--- config.mk ---
export PLATFORM = ihp-sg13g2
export DESIGN_NAME = axi_line_master
export DESIGN_NICKNAME = d
export VERILOG_FILES = /design/src/rtl/axi_line_pkg.sv /design/src/rtl/axi_line_buf.sv /design/src/rtl/axi_line_master.sv
export SDC_FILE = /design/constraint.sdc
export NUM_CORES = 1
export LEC_CHECK = 0
export ABC_AREA = 0
export ABC_CLOCK_PERIOD_IN_PS = 7080
export BUFFER_PORTS_ARGS = -buffer_cell sg13g2_buf_2
export CAP_MARGIN = 15
export CORE_AREA = 18 18 314 317
export DETAILED_ROUTE_END_ITERATION = 8
export DIE_AREA = 0 0 332 335
export PLACE_DENSITY = 0.68
export SLEW_MARGIN = 20
export SYNTH_ARGS = -nofsm -noshare
export SYNTH_HDL_FRONTEND = slang
export SYNTH_SLANG_ARGS = --single-unit
--- constraint.sdc ---
create_clock -name aclk -period 7.08 [get_ports aclk]
set_input_delay 1.416 -clock aclk [delete_from_list [all_inputs] [get_ports aclk]]
set_output_delay 1.416 -clock aclk [all_outputs]
set_load 0.02 [all_outputs]
--- src/rtl/axi_line_pkg.sv ---
// axi_line_pkg: shared states, AXI constants and address helper for the line master
package axi_line_pkg;
  typedef enum logic [2:0] {IDLE, AR, R, AW, W, B, RESP} state_t;
  localparam logic [2:0] SIZE_8B = 3'd3;
  localparam logic [1:0] BURST_INCR = 2'b01;
  localparam logic [1:0] RESP_OKAY = 2'b00;
  localparam logic [1:0] RESP_EXOKAY = 2'b01;
  localparam logic [1:0] RESP_SLVERR = 2'b10;
  localparam logic [1:0] RESP_DECERR = 2'b11;
  function automatic logic [63:0] line_align(input logic [63:0] addr, input int unsigned lsb);
    return addr & ~((64'd1 << lsb) - 64'd1);
  endfunction
endpackage

--- src/rtl/axi_line_buf.sv ---
// axi_line_buf: line-wide beat buffer, bulk-loaded per request, written per R beat, read per W beat
module axi_line_buf #(
  parameter int BEATS = 4,
  parameter int IW = $clog2(BEATS)
) (
  input  logic                  clk,
  input  logic                  rst,
  input  logic                  load,
  input  logic [BEATS*64-1:0]   load_line,
  input  logic                  we,
  input  logic [IW-1:0]         widx,
  input  logic [63:0]           wbeat,
  input  logic [IW-1:0]         sidx,
  output logic [63:0]           sbeat,
  output logic [BEATS*64-1:0]   line
);
  logic [BEATS-1:0][63:0] mem;
  // whole-line load on request capture, otherwise single-beat update
  always_ff @(posedge clk or posedge rst)
    if (rst) mem <= '0;
    else if (load) mem <= load_line;
    else if (we) mem[widx] <= wbeat;
  assign sbeat = mem[sidx];
  assign line = mem;
endmodule

--- src/rtl/axi_line_master.sv ---
// axi_line_master: turns cache line/word requests into single-outstanding AXI4 bursts
module axi_line_master import axi_line_pkg::*; #(
  parameter int AXI_ADDR_W = 64,
  parameter int AXI_ID_W = 8,
  parameter int AXI_DATA_W = 64,
  parameter int BEATS = 4,
  parameter int MST_ID = 0
) (
  input  logic                    aclk,
  input  logic                    arst,
  input  logic                    req_valid,
  output logic                    req_ready,
  input  logic                    req_write,
  input  logic                    req_single,
  input  logic                    req_lock,
  input  logic [AXI_ADDR_W-1:0]   req_addr,
  input  logic [BEATS*64-1:0]     req_wdata,
  input  logic [7:0]              req_wstrb,
  output logic                    resp_valid,
  input  logic                    resp_ready,
  output logic [BEATS*64-1:0]     resp_rdata,
  output logic                    resp_err,
  output logic                    resp_exfail,
  output logic                    mst_awvalid,
  input  logic                    mst_awready,
  output logic [AXI_ADDR_W-1:0]   mst_awaddr,
  output logic [7:0]              mst_awlen,
  output logic [2:0]              mst_awsize,
  output logic [1:0]              mst_awburst,
  output logic                    mst_awlock,
  output logic [3:0]              mst_awcache,
  output logic [2:0]              mst_awprot,
  output logic [3:0]              mst_awqos,
  output logic [3:0]              mst_awregion,
  output logic [AXI_ID_W-1:0]     mst_awid,
  output logic                    mst_wvalid,
  output logic                    mst_wlast,
  output logic [AXI_DATA_W-1:0]   mst_wdata,
  output logic [7:0]              mst_wstrb,
  input  logic                    mst_wready,
  input  logic                    mst_bvalid,
  input  logic [AXI_ID_W-1:0]     mst_bid,
  input  logic [1:0]              mst_bresp,
  output logic                    mst_bready,
  output logic                    mst_arvalid,
  input  logic                    mst_arready,
  output logic [AXI_ADDR_W-1:0]   mst_araddr,
  output logic [7:0]              mst_arlen,
  output logic [2:0]              mst_arsize,
  output logic [1:0]              mst_arburst,
  output logic                    mst_arlock,
  output logic [3:0]              mst_arcache,
  output logic [2:0]              mst_arprot,
  output logic [3:0]              mst_arqos,
  output logic [3:0]              mst_arregion,
  output logic [AXI_ID_W-1:0]     mst_arid,
  input  logic                    mst_rvalid,
  input  logic [AXI_ID_W-1:0]     mst_rid,
  input  logic [1:0]              mst_rresp,
  input  logic [AXI_DATA_W-1:0]   mst_rdata,
  input  logic                    mst_rlast,
  output logic                    mst_rready
);
  localparam int IW = $clog2(BEATS);
  localparam int CW = IW + 1;
  localparam int LW = $clog2(BEATS * 8);
  state_t state, nxt;
  logic r_write, r_single, r_lock, err, exfail, req_hs, r_hs, w_hs, b_hs;
  logic [AXI_ADDR_W-1:0] r_addr;
  logic [7:0] r_wstrb;
  logic [CW-1:0] cnt, len;
  assign req_hs = req_valid && state == IDLE;
  assign r_hs = mst_rvalid && state == R && mst_rid == AXI_ID_W'(MST_ID);
  assign w_hs = mst_wready && state == W;
  assign b_hs = mst_bvalid && state == B && mst_bid == AXI_ID_W'(MST_ID);
  assign len = r_single ? '0 : CW'(BEATS - 1);
  assign mst_awaddr = r_addr;
  assign mst_araddr = r_addr;
  assign mst_awlen = 8'(len);
  assign mst_arlen = 8'(len);
  assign mst_awsize = SIZE_8B;
  assign mst_arsize = SIZE_8B;
  assign mst_awburst = BURST_INCR;
  assign mst_arburst = BURST_INCR;
  assign mst_awlock = r_lock;
  assign mst_arlock = r_lock;
  assign mst_awcache = '0;
  assign mst_arcache = '0;
  assign mst_awprot = '0;
  assign mst_arprot = '0;
  assign mst_awqos = '0;
  assign mst_arqos = '0;
  assign mst_awregion = '0;
  assign mst_arregion = '0;
  assign mst_awid = AXI_ID_W'(MST_ID);
  assign mst_arid = AXI_ID_W'(MST_ID);
  assign mst_wstrb = r_single ? r_wstrb : 8'hFF;
  assign mst_wlast = cnt == len;
  assign resp_err = err;
  assign resp_exfail = exfail;
  axi_line_buf #(.BEATS(BEATS)) u_buf (
    .clk(aclk),
    .rst(arst),
    .load(req_hs),
    .load_line(req_write ? req_wdata : '0),
    .we(r_hs && !cnt[IW]),
    .widx(cnt[IW-1:0]),
    .wbeat(mst_rdata),
    .sidx(cnt[IW-1:0]),
    .sbeat(mst_wdata),
    .line(resp_rdata)
  );
  // state register
  always_ff @(posedge aclk or posedge arst)
    if (arst) state <= IDLE;
    else state <= nxt;
  // request capture, beat counter and completion status
  always_ff @(posedge aclk or posedge arst)
    if (arst) begin
      {r_write, r_single, r_lock, err, exfail} <= '0;
      r_addr <= '0;
      r_wstrb <= '0;
      cnt <= '0;
    end else begin
      if (req_hs) begin
        r_write <= req_write;
        r_single <= req_single;
        r_lock <= req_lock && req_single;
        r_addr <= req_single ? {req_addr[AXI_ADDR_W-1:3], 3'b0} : AXI_ADDR_W'(line_align(64'(req_addr), LW));
        r_wstrb <= req_wstrb;
      end
      if (r_hs) begin
        cnt <= cnt + CW'(1);
        err <= err | mst_rresp[1] | (mst_rlast && cnt != len);
        exfail <= exfail | (r_lock && mst_rresp != RESP_EXOKAY);
      end
      if (w_hs) cnt <= cnt + CW'(1);
      if (b_hs) begin
        err <= !r_lock && mst_bresp[1];
        exfail <= r_lock && mst_bresp != RESP_EXOKAY;
      end
      if (state == RESP && resp_ready) begin
        err <= 1'b0;
        exfail <= 1'b0;
        cnt <= '0;
      end
    end
  // next state and handshake outputs
  always_comb begin
    nxt = state;
    req_ready = 1'b0;
    mst_arvalid = 1'b0;
    mst_rready = 1'b0;
    mst_awvalid = 1'b0;
    mst_wvalid = 1'b0;
    mst_bready = 1'b0;
    resp_valid = 1'b0;
    case (state)
      IDLE: begin
        req_ready = 1'b1;
        nxt = req_valid ? (req_write ? AW : AR) : IDLE;
      end
      AR: begin
        mst_arvalid = 1'b1;
        nxt = mst_arready ? R : AR;
      end
      R: begin
        mst_rready = 1'b1;
        nxt = r_hs && mst_rlast ? RESP : R;
      end
      AW: begin
        mst_awvalid = 1'b1;
        nxt = mst_awready ? W : AW;
      end
      W: begin
        mst_wvalid = 1'b1;
        nxt = w_hs && mst_wlast ? B : W;
      end
      B: begin
        mst_bready = 1'b1;
        nxt = b_hs ? RESP : B;
      end
      RESP: begin
        resp_valid = 1'b1;
        nxt = resp_ready ? IDLE : RESP;
      end
      default: nxt = IDLE;
    endcase
  end
endmodule

Yosys cells after proc, flatten, opt, wreduce, memory -nomap -nowiden
Index checks and enable logic that the tools add are counted.
W data, S select, Z words.
{"block": "word_totals", "register_bits": 338, "inputBits": 425, "output_inout_bits": 540, "word_cells": 88}
{"block": "classes", "addsub": 1, "order_cmp": 2, "eq_ne": 10, "mux": 36, "n_bitwise": 3, "reduce_logical": 24}
{"op": "$mux W256", "n": 3}
{"op": "$bwmux W256", "n": 1}
{"op": "$bmux W64 S2", "n": 1}
{"op": "$demux W64 S2", "n": 1}
{"op": "$mux W64", "n": 2}
{"op": "$pmux W3 S7", "n": 1}
{"op": "$mux W3", "n": 6}
{"op": "$logic_and A1 B1 Y1", "n": 16}
{"op": "$logic_not A8 Y1", "n": 2}
{"op": "$mux W1", "n": 14}
{"op": "$mux W2", "n": 5}
{"op": "$eq A3 B3 Y1 const B", "n": 3}
{"op": "$mux W8", "n": 1}
{"op": "$eq A3 B2 Y1 const B", "n": 2}
{"op": "$reduce_bool A3 Y1", "n": 2}
{"op": "$mux W5", "n": 1}
{"op": "$ne A2 B1 Y1 const B", "n": 2}
{"op": "$add A3 B1 Y3 const B", "n": 1}
{"op": "$eq A3 B1 Y1 const B", "n": 1}
{"op": "$eq A3 B2 Y1", "n": 1}
{"op": "$logic_not A3 Y1", "n": 1}
{"op": "$lt A2 B3 Y1 const B", "n": 1}
{"op": "$ne A3 B2 Y1", "n": 1}
{"op": "$or A1 B1 Y1", "n": 3}
{"op": "3 further kinds", "n": 4}

Longest topological paths before layout
Gate-level depths: netlist of run 1.
{"block": "logic_depth", "word_depth": 7, "depth_mapped": 8, "mapped_depth_nobuf": 5}

By module
Synthesis of run 1 repeated with hierarchy kept, for this count alone.
{"block": "unflattened", "cells_unflattened": 2031, "area_unflattened_um2": 35272.4}
{"module": "axi_line_buf", "instances": 1, "cells_each": 1354, "area_each_um2": 25563.7, "seq_area_each_um2": 12541.1}
{"module": "axi_line_master", "instances": 1, "cells_each": 677, "area_each_um2": 9708.7, "seq_area_each_um2": 3870.1}

Least setup slack after synthesis of run 1
No wires, ideal clock.
{"block": "synth_timing", "kind": "flip-flop to output port", "startpoint": "register cnt[0]", "endpoint": "output port mst_wdata[61]", "t_arrival_ps": 1086, "t_required_ps": 5664, "path_slack_ps": 4578, "path_stages_with_launch": 5, "n_path_buf": 3, "path_cell_list": "dfrbpq_1 > buf_1 > buf_2 > buf_1 > mux4_1"}
{"block": "synth_between", "elab_chain_len": 2}
{"element": "start: declaration", "line_no": "axi_line_master.sv:71", "source": "logic [CW-1:0] cnt, len;"}
{"element": "start signal: assignment", "line_no": "axi_line_master.sv:133", "source": "cnt <= cnt + CW'(1);"}
{"element": "start signal: assignment", "line_no": "axi_line_master.sv:137", "source": "if (w_hs) cnt <= cnt + CW'(1);"}
{"element": "$bmux W64 S2", "line_no": "axi_line_buf.sv:23", "source": "assign sbeat = mem[sidx];"}
{"element": "$mux W64 (implied by the code)", "line_no": "axi_line_buf.sv:23"}
{"element": "end: declaration", "line_no": "axi_line_master.sv:38", "source": "output logic [AXI_DATA_W-1:0] mst_wdata,"}
No other way between the ends. The select of a mux whose other input is x is not followed.

Worst setup path after layout of run 1
{"block": "layout_timing", "startpoint": "register cnt[0]", "endpoint": "output port mst_wdata[23]"}
Same word-level chain as after synthesis.

==> reports/metrics.yaml, run 1 <==
clock_tree:
  htree_levels: 3
  cts.sinks: 335
  cts_resized: 0
  clk_pin_slew_ns: 0.02
  cts_root_buffer: "buf_16"
  cts_buffers: 51
  hold_buffers: 0
  cts_setup_buffers: 0
  cts_tree: "done"
  cts.path.max_buffers: 3
  clkLatencyLatePin_ns: 0.28
sta:
  hold_viol_final: 0
  slew_viol_final: 0
  min_period_over_period_pct: 51.9
  max_slew.worst_pin.slew_ns: 0.499
  max_freq_mhz: 272
  fanout_violations: 0
  rsz0062_at_grt: "no"
  fin_crit_ns: 3.67
  fin_skew_ns: 0.00996
  finalSetupViolations: 0
  max_slew_margin_pct: 80.1
  finalSetupTns_ns: 0
yosys:
  synth-main-ff-cell: "dfrbpq_1"
  syn_inst: 1691
  synthesis.area_sq_um: 31900
  syn_area_per_cell_sq_um: 18.9
  synth_xor_area_share_pct: 0
  synth_seq_cells: 335
  seq_area_frac_synth_pct: 51.5
  synth_comb_area_leader: "compound AO/OA/AOI/OAI gates"
  synthSimpleGateAreaFrac_pct: 2.14
  ys_warn_count: 1
  synth-compound-area-share_pct: 19.8
  synth_cell_types: 34
  synth_mux_area_share_pct: 11.5
min_path:
  min-delay-start: "u_buf.line[190]$_DFFE_PP0P_"
  min_path_type: "reg -> reg"
cells_and_area:
  drive_above_1_share_pct: 35.8
  diodes: 0
  area_delta_synth_final_pct: 31.4
  finalNetCount: 3097
  final_cells: 2677
outcome:
  status: "completed"
power_and_ir_drop:
  p_leak_uw: 3.14
  p_per_area_nw_per_um2: 246
  irDropWorstVdd_v: 0.00501
worst_setup_path:
  crit_required_ns: 5.66
  crit_type: "reg -> out"
  startpoint_type: "flip-flop"
  end_kind: "output port"
  r2r-start: "cnt[0]$_DFFE_PP0P_"
  critPathLaunch: "cnt[0]$_DFFE_PP0P_"
  arrival_ns: 2.26
  crit_fanout: 8
global_routing:
  grt_max_degree: 9
  first_global_vias: 18100
  grt_pass1_wl_mm: 160
  antenna_found_initial: 0
  overflow: 0
  track_usage_pct: 12.9
die:
  die_h_um: 335
  die-area_sq_um: 111000
  die_w_um: 332
  start_util_pct: 36.6
  core_sq_um: 87200
  num_io_pins: 965
  tap_cells: 0
  fp-row-count: 78
placed_design:
  portBuffers: 887
  dp_cells: 2619
  dp_hpwl_mm: 97.3
  gp_congestion: 0.664
drt:
  postRouteAntennaNets: 0
  dr.pass1.iters: 7
  avgRoutedWirePerCell_um: 42.9
  drt-initial-drc-count: 1392
  vias_per_cell: 6.56
  drc: 0
  wl_mm: 115
  via_count: 17600
run:
  maxCapViolCount: 0
[per-stage QoR]
step	utilization [%]	cell area, sq um	setup slack [ns]	power [uW]	hold slack (ns)
after floorplan	-	32400	2.61	6760	0.297
after detailed placement	45.1	39300	3.56	8500	0.302
after global placement	45.1	39300	3.59	8420	0.300
final	48.0	41900	3.41	10300	0.312
after global routing	48.0	41900	3.27	10700	0.327
after CTS	48.0	41900	3.36	10300	0.310
[report_power, final]
part / switching, uW / total [uW] / internal, uW
logic: 2330 / 4050 / 1730
clock network: 592 / 1760 / 1170
registers: 626 / 4490 / 3870
[final timing paths]
kind / cells past startpoint / to / slack, ns
min in group asynchronous: 2 / u_buf.line[29]$_DFFE_PP0P_ / 1.45
max in group asynchronous: 9 / u_buf.line[53]$_DFFE_PP0P_ / 3.96
hold reg to reg: 2 / u_buf.line[190]$_DFFE_PP0P_ / 0.31
setup / recovery: 5 / mst_wdata[23] / 3.41
setup reg to reg: 11 / u_buf.line[225]$_DFFE_PP0P_ / 4.32
hold / removal: 2 / u_buf.line[190]$_DFFE_PP0P_ / 0.31
[routing by layer]
metal | routed length [um] | vias to the layer above | part of all wire (%) | GRT usage, %
Metal1 | - | 8167 | - | -
Metal4 | 5550 | 10 | 4.8 | 0.690
Metal5 | 67 | - | 0.058 | 0
Metal3 | 55400 | 670 | 48 | 22.0
Metal2 | 53900 | 8703 | 47 | 29.6
[sequential cells by signal, indices dropped and copies added, names as in the netlist]
register,count
resp_exfail,1
mst_arlock,1
r_wstrb,8
mst_araddr,61
state,3
r_single,1
cnt,3
resp_err,1
u_buf.line,256
[critical path, cell delays in order (launching register included)]
cell      delay [ns]
dfrbpq_1        0.43
buf_1           0.31
buf_2           0.27
buf_1           0.45
mux4_1          0.38
buf_2           0.13
[area by class of cell]
| type | instances | area (sq um) |
|---|---|---|
| clock buffer | 57 | 2590 |
| clock inverter | 1 | 5.44 |
| fill | 4950 | 45300 |
| inverter | 333 | 1820 |
| multi-input combinational | 738 | 10700 |
| sequential | 335 | 16400 |
| tie | 74 | 537 |
| timing repair buffer | 1139 | 9880 |
[cell families after synthesis]
| kind of cell | Yosys count |
|---|---|
| buffers and inverters | 616 |
| AOI/OAI and AO/OA | 539 |
| DFF | 335 |
| muxes | 131 |
| and+or+nand+nor | 68 |
| other | 2 |
[layout by cell type, fill, tap and decap left out, types with 4 or more instances in the layout]
cell type  count
and2_1         5
tielo         68
buf_16        57
a22oi_1        4
nand2b_1      14
mux2_1        67
inv_1        332
a221oi_1     259
buf_1        251
o21ai_1       16
tiehi          6
mux4_1        64
dfrbpq_1     335
a21oi_1      258
nand2_1        9
buf_2        888
nor4_2         5
nor2_1        13
nand3_1        5
[Yosys cell counts (2+ instances only)]
cell	count	share of area (%)
inv_1	332	5.7
nor2_1	13	0.30
nand2b_1	14	0.40
nor4_2	5	0.34
nor2b_1	3	0.085
nor3_2	2	0.10
nand2_1	9	0.20
or2_1	2	0.057
buf_8	17	1.3
dfrbpq_1	335	51
a21oi_1	258	7.3
buf_2	25	0.71
a22oi_1	4	0.14
nor3_1	2	0.057
mux2_1	67	3.8
nand3_1	5	0.14
a221oi_1	259	12
nand3b_1	2	0.080
buf_1	212	4.8
buf_4	16	0.73
buf_16	13	1.8
and2_1	5	0.14
o21ai_1	16	0.46
mux4_1	64	7.6
a21oi_2	2	0.091
Power figures use the tool's default switching activity.
==> run 2: changes to the inputs <==
- ABC_CLOCK_PERIOD_IN_PS: 7080 -> 3750
- CORE_AREA: 18 18 314 317 -> 18 18 310 313
- DIE_AREA: 0 0 332 335 -> 0 0 328 331
- PLACE_DENSITY: 0.68 -> 0.67
- clock period: 7.08 -> 3.75 ns (I/O delays scaled with it)
==> reports/metrics.yaml, run 2 (synthesis gave the netlist of run 1 again) <==
outcome:
  status: "completed"
clock_tree:
  clkLatencyLatePin_ns: 0.28  # about the same
  cts_buffers: 51  # unchanged
  cts_root_buffer: "buf_16"
  cts.sinks: 335  # unchanged
  cts_setup_buffers: 0  # unchanged
  cts_tree: "done"
  clk_pin_slew_ns: 0.03  # about the same
  cts_resized: 0  # unchanged
  cts.path.max_buffers: 3  # unchanged
  htree_levels: 3  # unchanged
  hold_buffers: 0  # unchanged
placed_design:
  dp_cells: 2633  # +0.53%
  dp_hpwl_mm: 96.7  # -0.62%
  gp_congestion: 0.639  # -3.7%
  portBuffers: 887  # unchanged
  dp_slack_ns: 0.796  # -2.76 ns
worst_setup_path:
  crit_type: "in -> reg"
  crit_required_ns: 3.87  # -1.79 ns
  cpMostUsedCell: "buf_1"
  max_stage_delay_ns: 0.53  # +0.08 ns
  crit_fanout: 8  # unchanged
  path_cells: "buf_2, nor3_2, nand3_1, nor4_2, nor2_1, buf_1, buf_1, a221oi_1"
  arrival_ns: 2.75  # +0.49 ns
  end_kind: "flip-flop"
  crit_path_top_delay_cell: "nor4_2"
  startpoint_type: "primary input"
  setup.reg_to_reg.worst_slack_ns: 1.24  # -3.08 ns
drt:
  wl_mm: 116  # +0.62%
  avgRoutedWirePerCell_um: 42.9  # about the same
  via_count: 17700  # +0.65%
  dr.pass1.iters: 5  # -2
  drc: 0  # unchanged
  vias_per_cell: 6.56  # +0.13%
  drt-initial-drc-count: 1402  # +0.72%
  postRouteAntennaNets: 0  # unchanged
cells_and_area:
  area_delta_synth_final_pct: 31.8
  regArea_sq_um: 16400  # unchanged
  largest_reg_flops: 256  # unchanged
  mostFrequentLayoutCells: "897 x buf_2, 335 x dfrbpq_1, 332 x inv_1"
  drive_above_1_share_pct: 35.9  # +0.15 points
  fillers: 4791  # -3.2%
  diodes: 0  # unchanged
  finalNetCount: 3111  # +0.45%
  multiInputGateArea_sq_um: 10700  # unchanged
  final_common_cell: "buf_2"
  final_cells: 2691  # +0.52%
power_and_ir_drop:
  p_leak_uw: 2.98  # -5.1%
  p_per_area_nw_per_um2: 462  # +88%
  irDropWorstVdd_v: 0.00543  # +8.4%
  fin_total_pwr_uw: 19400  # +88%
die:
  start_util_pct: 37.6  # +1.0 points
  num_io_pins: 965  # unchanged
  core_sq_um: 84800  # -2.7%
  fp-row-count: 77  # -1.3%
  die-area_sq_um: 109000  # -2.4%
  die_h_um: 331  # -1.2%
  die_w_um: 328  # -1.2%
  tap_cells: 0  # unchanged
global_routing:
  grt_max_degree: 9  # unchanged
  grt_pass1_wl_mm: 158  # -1.0%
  antenna_found_initial: 0  # unchanged
  track_usage_pct: 13.2  # +0.29 points
  first_global_vias: 18100  # -0.30%
  overflow: 0  # unchanged
sta:
  max_slew_margin_pct: 77.0  # -3.1 points
  max_slew.worst_pin.slew_ns: 0.577  # +0.0778 ns
  hold_viol_final: 0  # unchanged
  finalSetupTns_ns: 0  # unchanged
  rsz0062_at_grt: "no"
  finalSetupViolations: 0  # unchanged
  min_period_over_period_pct: 70.2
  fanout_violations: 0  # unchanged
  finalWorstSetupSlack_ns: 1.12  # -2.29 ns
  fin_crit_ns: 2.63
  slew_viol_final: 0  # unchanged
  max_freq_mhz: 380
  fin_skew_ns: 0.00746  # -0.00249 ns
run:
  maxCapViolCount: 0  # unchanged
min_path:
  min_path_type: "reg -> reg"
run 2: cell type report:
class,count,share of cell area (%)
Clock buffer,57,6.15
Inverter,333,4.33
Sequential cell,335,39.1
Multi-Input combinational cell,738,25.4
Tie cell,74,1.28
Timing Repair Buffer,1153,23.8
Clock inverter,1,0.0130
run 2: per-layer routing:
metal | up-vias | global-route usage [%] | wire, um
Metal1 | 8192 | - | -
Metal2 | 8779 | 30.4 | 54800
Metal3 | 671 | 22.4 | 55400
Metal4 | 22 | 0.684 | 5260
Metal5 | - | 0 | 82
run 2: per-stage QoR:
| stage | hold slack (ns) | utilization (%) | cell area, sq um |
|---|---|---|---|
| after global routing | 0.325 | 49.5 | 42000 |
| after floorplan | 0.297 | - | 32400 |
| final | 0.311 | 49.5 | 42000 |
| after CTS | 0.311 | 49.5 | 42000 |
| after global placement | 0.300 | 46.5 | 39400 |
| after detailed placement | 0.301 | 46.5 | 39400 |
run 2: path summary, 6_finish.rpt:
kind,end,depth (start not counted),startpoint
setup reg to reg,u_buf.line[222]$_DFFE_PP0P_,8,cnt[0]$_DFFE_PP0P_
setup / recovery,u_buf.line[222]$_DFFE_PP0P_,8,mst_rid[7]
max in group asynchronous,u_buf.line[195]$_DFFE_PP0P_,6,arst
hold reg to reg,u_buf.line[134]$_DFFE_PP0P_,2,u_buf.line[134]$_DFFE_PP0P_
hold / removal,u_buf.line[134]$_DFFE_PP0P_,2,u_buf.line[134]$_DFFE_PP0P_
min in group asynchronous,u_buf.line[95]$_DFFE_PP0P_,2,arst
run 2: critical path: cells and delay by family:
kind,cells,cell delay (ns)
AND/OR/NAND/NOR,4,1.24
buffers and inverters,3,0.56
AO/OA/AOI/OAI,1,0.19
run 2: power breakdown:
group / switching, uW / internal (uW)
Clock: 1110 / 2210
Sequential: 1140 / 7300
Combinational: 4390 / 3270
==> run 3: changes to the inputs <==
- ABC_CLOCK_PERIOD_IN_PS: 3750 -> 2700
- clock period: 3.75 -> 2.7 ns (I/O delays scaled with it)
==> reports/metrics.yaml, run 3 (synthesis gave the netlist of run 1 again) <==
outcome:
  status: "completed"
cells_and_area:
  mostFrequentLayoutCells: "916 x buf_2, 335 x dfrbpq_1, 332 x inv_1"
  finalNetCount: 3132  # +0.68%
  fin_util_pct: 49.9  # +0.35 points
  drive_above_1_share_pct: 36.7  # +0.79 points
  regArea_sq_um: 16400  # unchanged
  diodes: 0  # unchanged
  area_delta_synth_final_pct: 32.7
  final_common_cell: "buf_2"
  largest_reg_flops: 256  # unchanged
  fillers: 4777  # -0.29%
  multiInputGateArea_sq_um: 10700  # unchanged
die:
  num_io_pins: 965  # unchanged
  fp-row-count: 77  # unchanged
  die_w_um: 328  # unchanged
  start_util_pct: 37.6  # unchanged
  die_h_um: 331  # unchanged
  tap_cells: 0  # unchanged
  core_sq_um: 84800  # unchanged
  die-area_sq_um: 109000  # unchanged
worst_setup_path:
  crit_fanout: 8  # unchanged
  startpoint_type: "flip-flop"
  r2r-start: "cnt[1]$_DFFE_PP0P_"
  crit_type: "reg -> out"
  worst_r2r_endpoint: "u_buf.line[93]$_DFFE_PP0P_"
  crit_required_ns: 2.16  # -1.71 ns
  end_kind: "output port"
  arrival_ns: 1.69  # -1.06 ns
  setup.reg_to_reg.worst_slack_ns: 0.66  # -0.58 ns
  worstRegToRegCells: 8  # unchanged
clock_tree:
  cts_root_buffer: "buf_16"
  clk_pin_slew_ns: 0.03  # about the same
  htree_levels: 3  # unchanged
  cts_buffers: 51  # unchanged
  clkLatencyLatePin_ns: 0.28  # about the same
  cts.path.max_buffers: 3  # unchanged
  cts.sinks: 335  # unchanged
  cts_resized: 0  # unchanged
  cts_tree: "done"
  hold_buffers: 0  # unchanged
  cts_setup_buffers: 0  # unchanged
sta:
  rsz0062_at_grt: "no"
  max_slew.worst_pin.slew_ns: 0.754  # +0.177 ns
  slew_viol_final: 0  # unchanged
  finalSetupTns_ns: 0  # unchanged
  fin_skew_ns: 0.0135  # +0.00599 ns
  hold_viol_final: 0  # unchanged
  max_slew_margin_pct: 69.9  # -7.1 points
  finalSetupViolations: 0  # unchanged
  fanout_violations: 0  # unchanged
  max_freq_mhz: 448
  min_period_over_period_pct: 82.6
  fin_crit_ns: 2.23
power_and_ir_drop:
  p_leak_uw: 2.97  # -0.42%
  p_per_area_nw_per_um2: 639  # +38%
  irDropWorstVdd_v: 0.0143  # +160%
drt:
  vias_per_cell: 6.53  # -0.50%
  metal3WireLength_mm: 55.4  # about the same
  wl_mm: 116  # about the same
  avgRoutedWirePerCell_um: 42.6  # -0.68%
  via_count: 17700  # +0.28%
  drt-initial-drc-count: 1358  # -3.1%
  drc: 0  # unchanged
  wirelength_metal2_mm: 54.0  # -1.4%
  dr.pass1.iters: 5  # unchanged
  wl_metal4_mm: 5.98  # +14%
  postRouteAntennaNets: 0  # unchanged
min_path:
  hold_end: "u_buf.line[127]$_DFFE_PP0P_"
  hold_path_depth: 2  # unchanged
  min_path_type: "reg -> reg"
  min-delay-start: "u_buf.line[127]$_DFFE_PP0P_"
placed_design:
  dp_hpwl_mm: 96.7  # about the same
  gp_congestion: 0.632  # -1.0%
  portBuffers: 887  # unchanged
global_routing:
  grt_pass1_wl_mm: 160  # +0.90%
  first_global_vias: 18200  # +0.96%
  grt_max_degree: 9  # unchanged
  overflow: 0  # unchanged
  track_usage_pct: 13.3  # +0.093 points
  antenna_found_initial: 0  # unchanged
run:
  maxCapViolCount: 0  # unchanged
[run 3: cell count changes in the layout (fill, tap and decap cells not counted)]
cell,delta
buf_8,+4
buf_1,-8
buf_4,+6
buf_2,+19
[run 3: per-stage QoR]
stage          area (sq um)  setup slack (ns)  power (uW)  instances  hold WS, ns
6_report              42300             0.469       27000       2712        0.312
5_1_grt               42300             0.306       28100       2712        0.328
4_1_cts               42300             0.385       27000       2712        0.311
3_5_place_dp          39700             0.344       22300       2654        0.302
3_3_place_gp          39700             0.381       22100       2654        0.299
2_1_floorplan         32400             0.497       17700       1763        0.297
[run 3: critical path, cell delays in order, from the launching register on]
cell and delay [ns]:
dfrbpq_1 0.29, buf_1 0.27, buf_2 0.23, buf_1 0.23
mux4_1 0.28, buf_2 0.11
[run 3: how the worst max path moves through the flow]
stage / startpoint / endpoint
6_report: cnt[1]$_DFFE_PP0P_ / mst_wdata[63]
3_5_place_dp: mst_rid[7] / u_buf.line[216]$_DFFE_PP0P_
2_1_floorplan: arst / cnt[0]$_DFFE_PP0P_
5_1_grt: cnt[1]$_DFFE_PP0P_ / mst_wdata[63]
3_3_place_gp: mst_rid[7] / u_buf.line[222]$_DFFE_PP0P_
4_1_cts: cnt[1]$_DFFE_PP0P_ / mst_wdata[63]
[run 3: layout make-up]
cell class	instances	share of cell area, %
inverters	333	4.30
tie cells	74	1.27
clock buffers	57	6.11
clock inverters	1	0.0129
multi-input cells	738	25.2
repair buffers	1174	24.3
flip-flops and latches	335	38.8
[run 3: routing by layer]
metal / share of wire [%] / GRT usage [%]
Metal2: 47 / 30.3
Metal3: 48 / 22.6
Metal4: 5.2 / 0.838
Metal5: 0.20 / 0.0662
[run 3: power breakdown]
group          switching (uW)  internal (uW)
Sequential               1600          10100
Combinational            6070           4600
Clock                    1550           3070
Total                    9220          17800
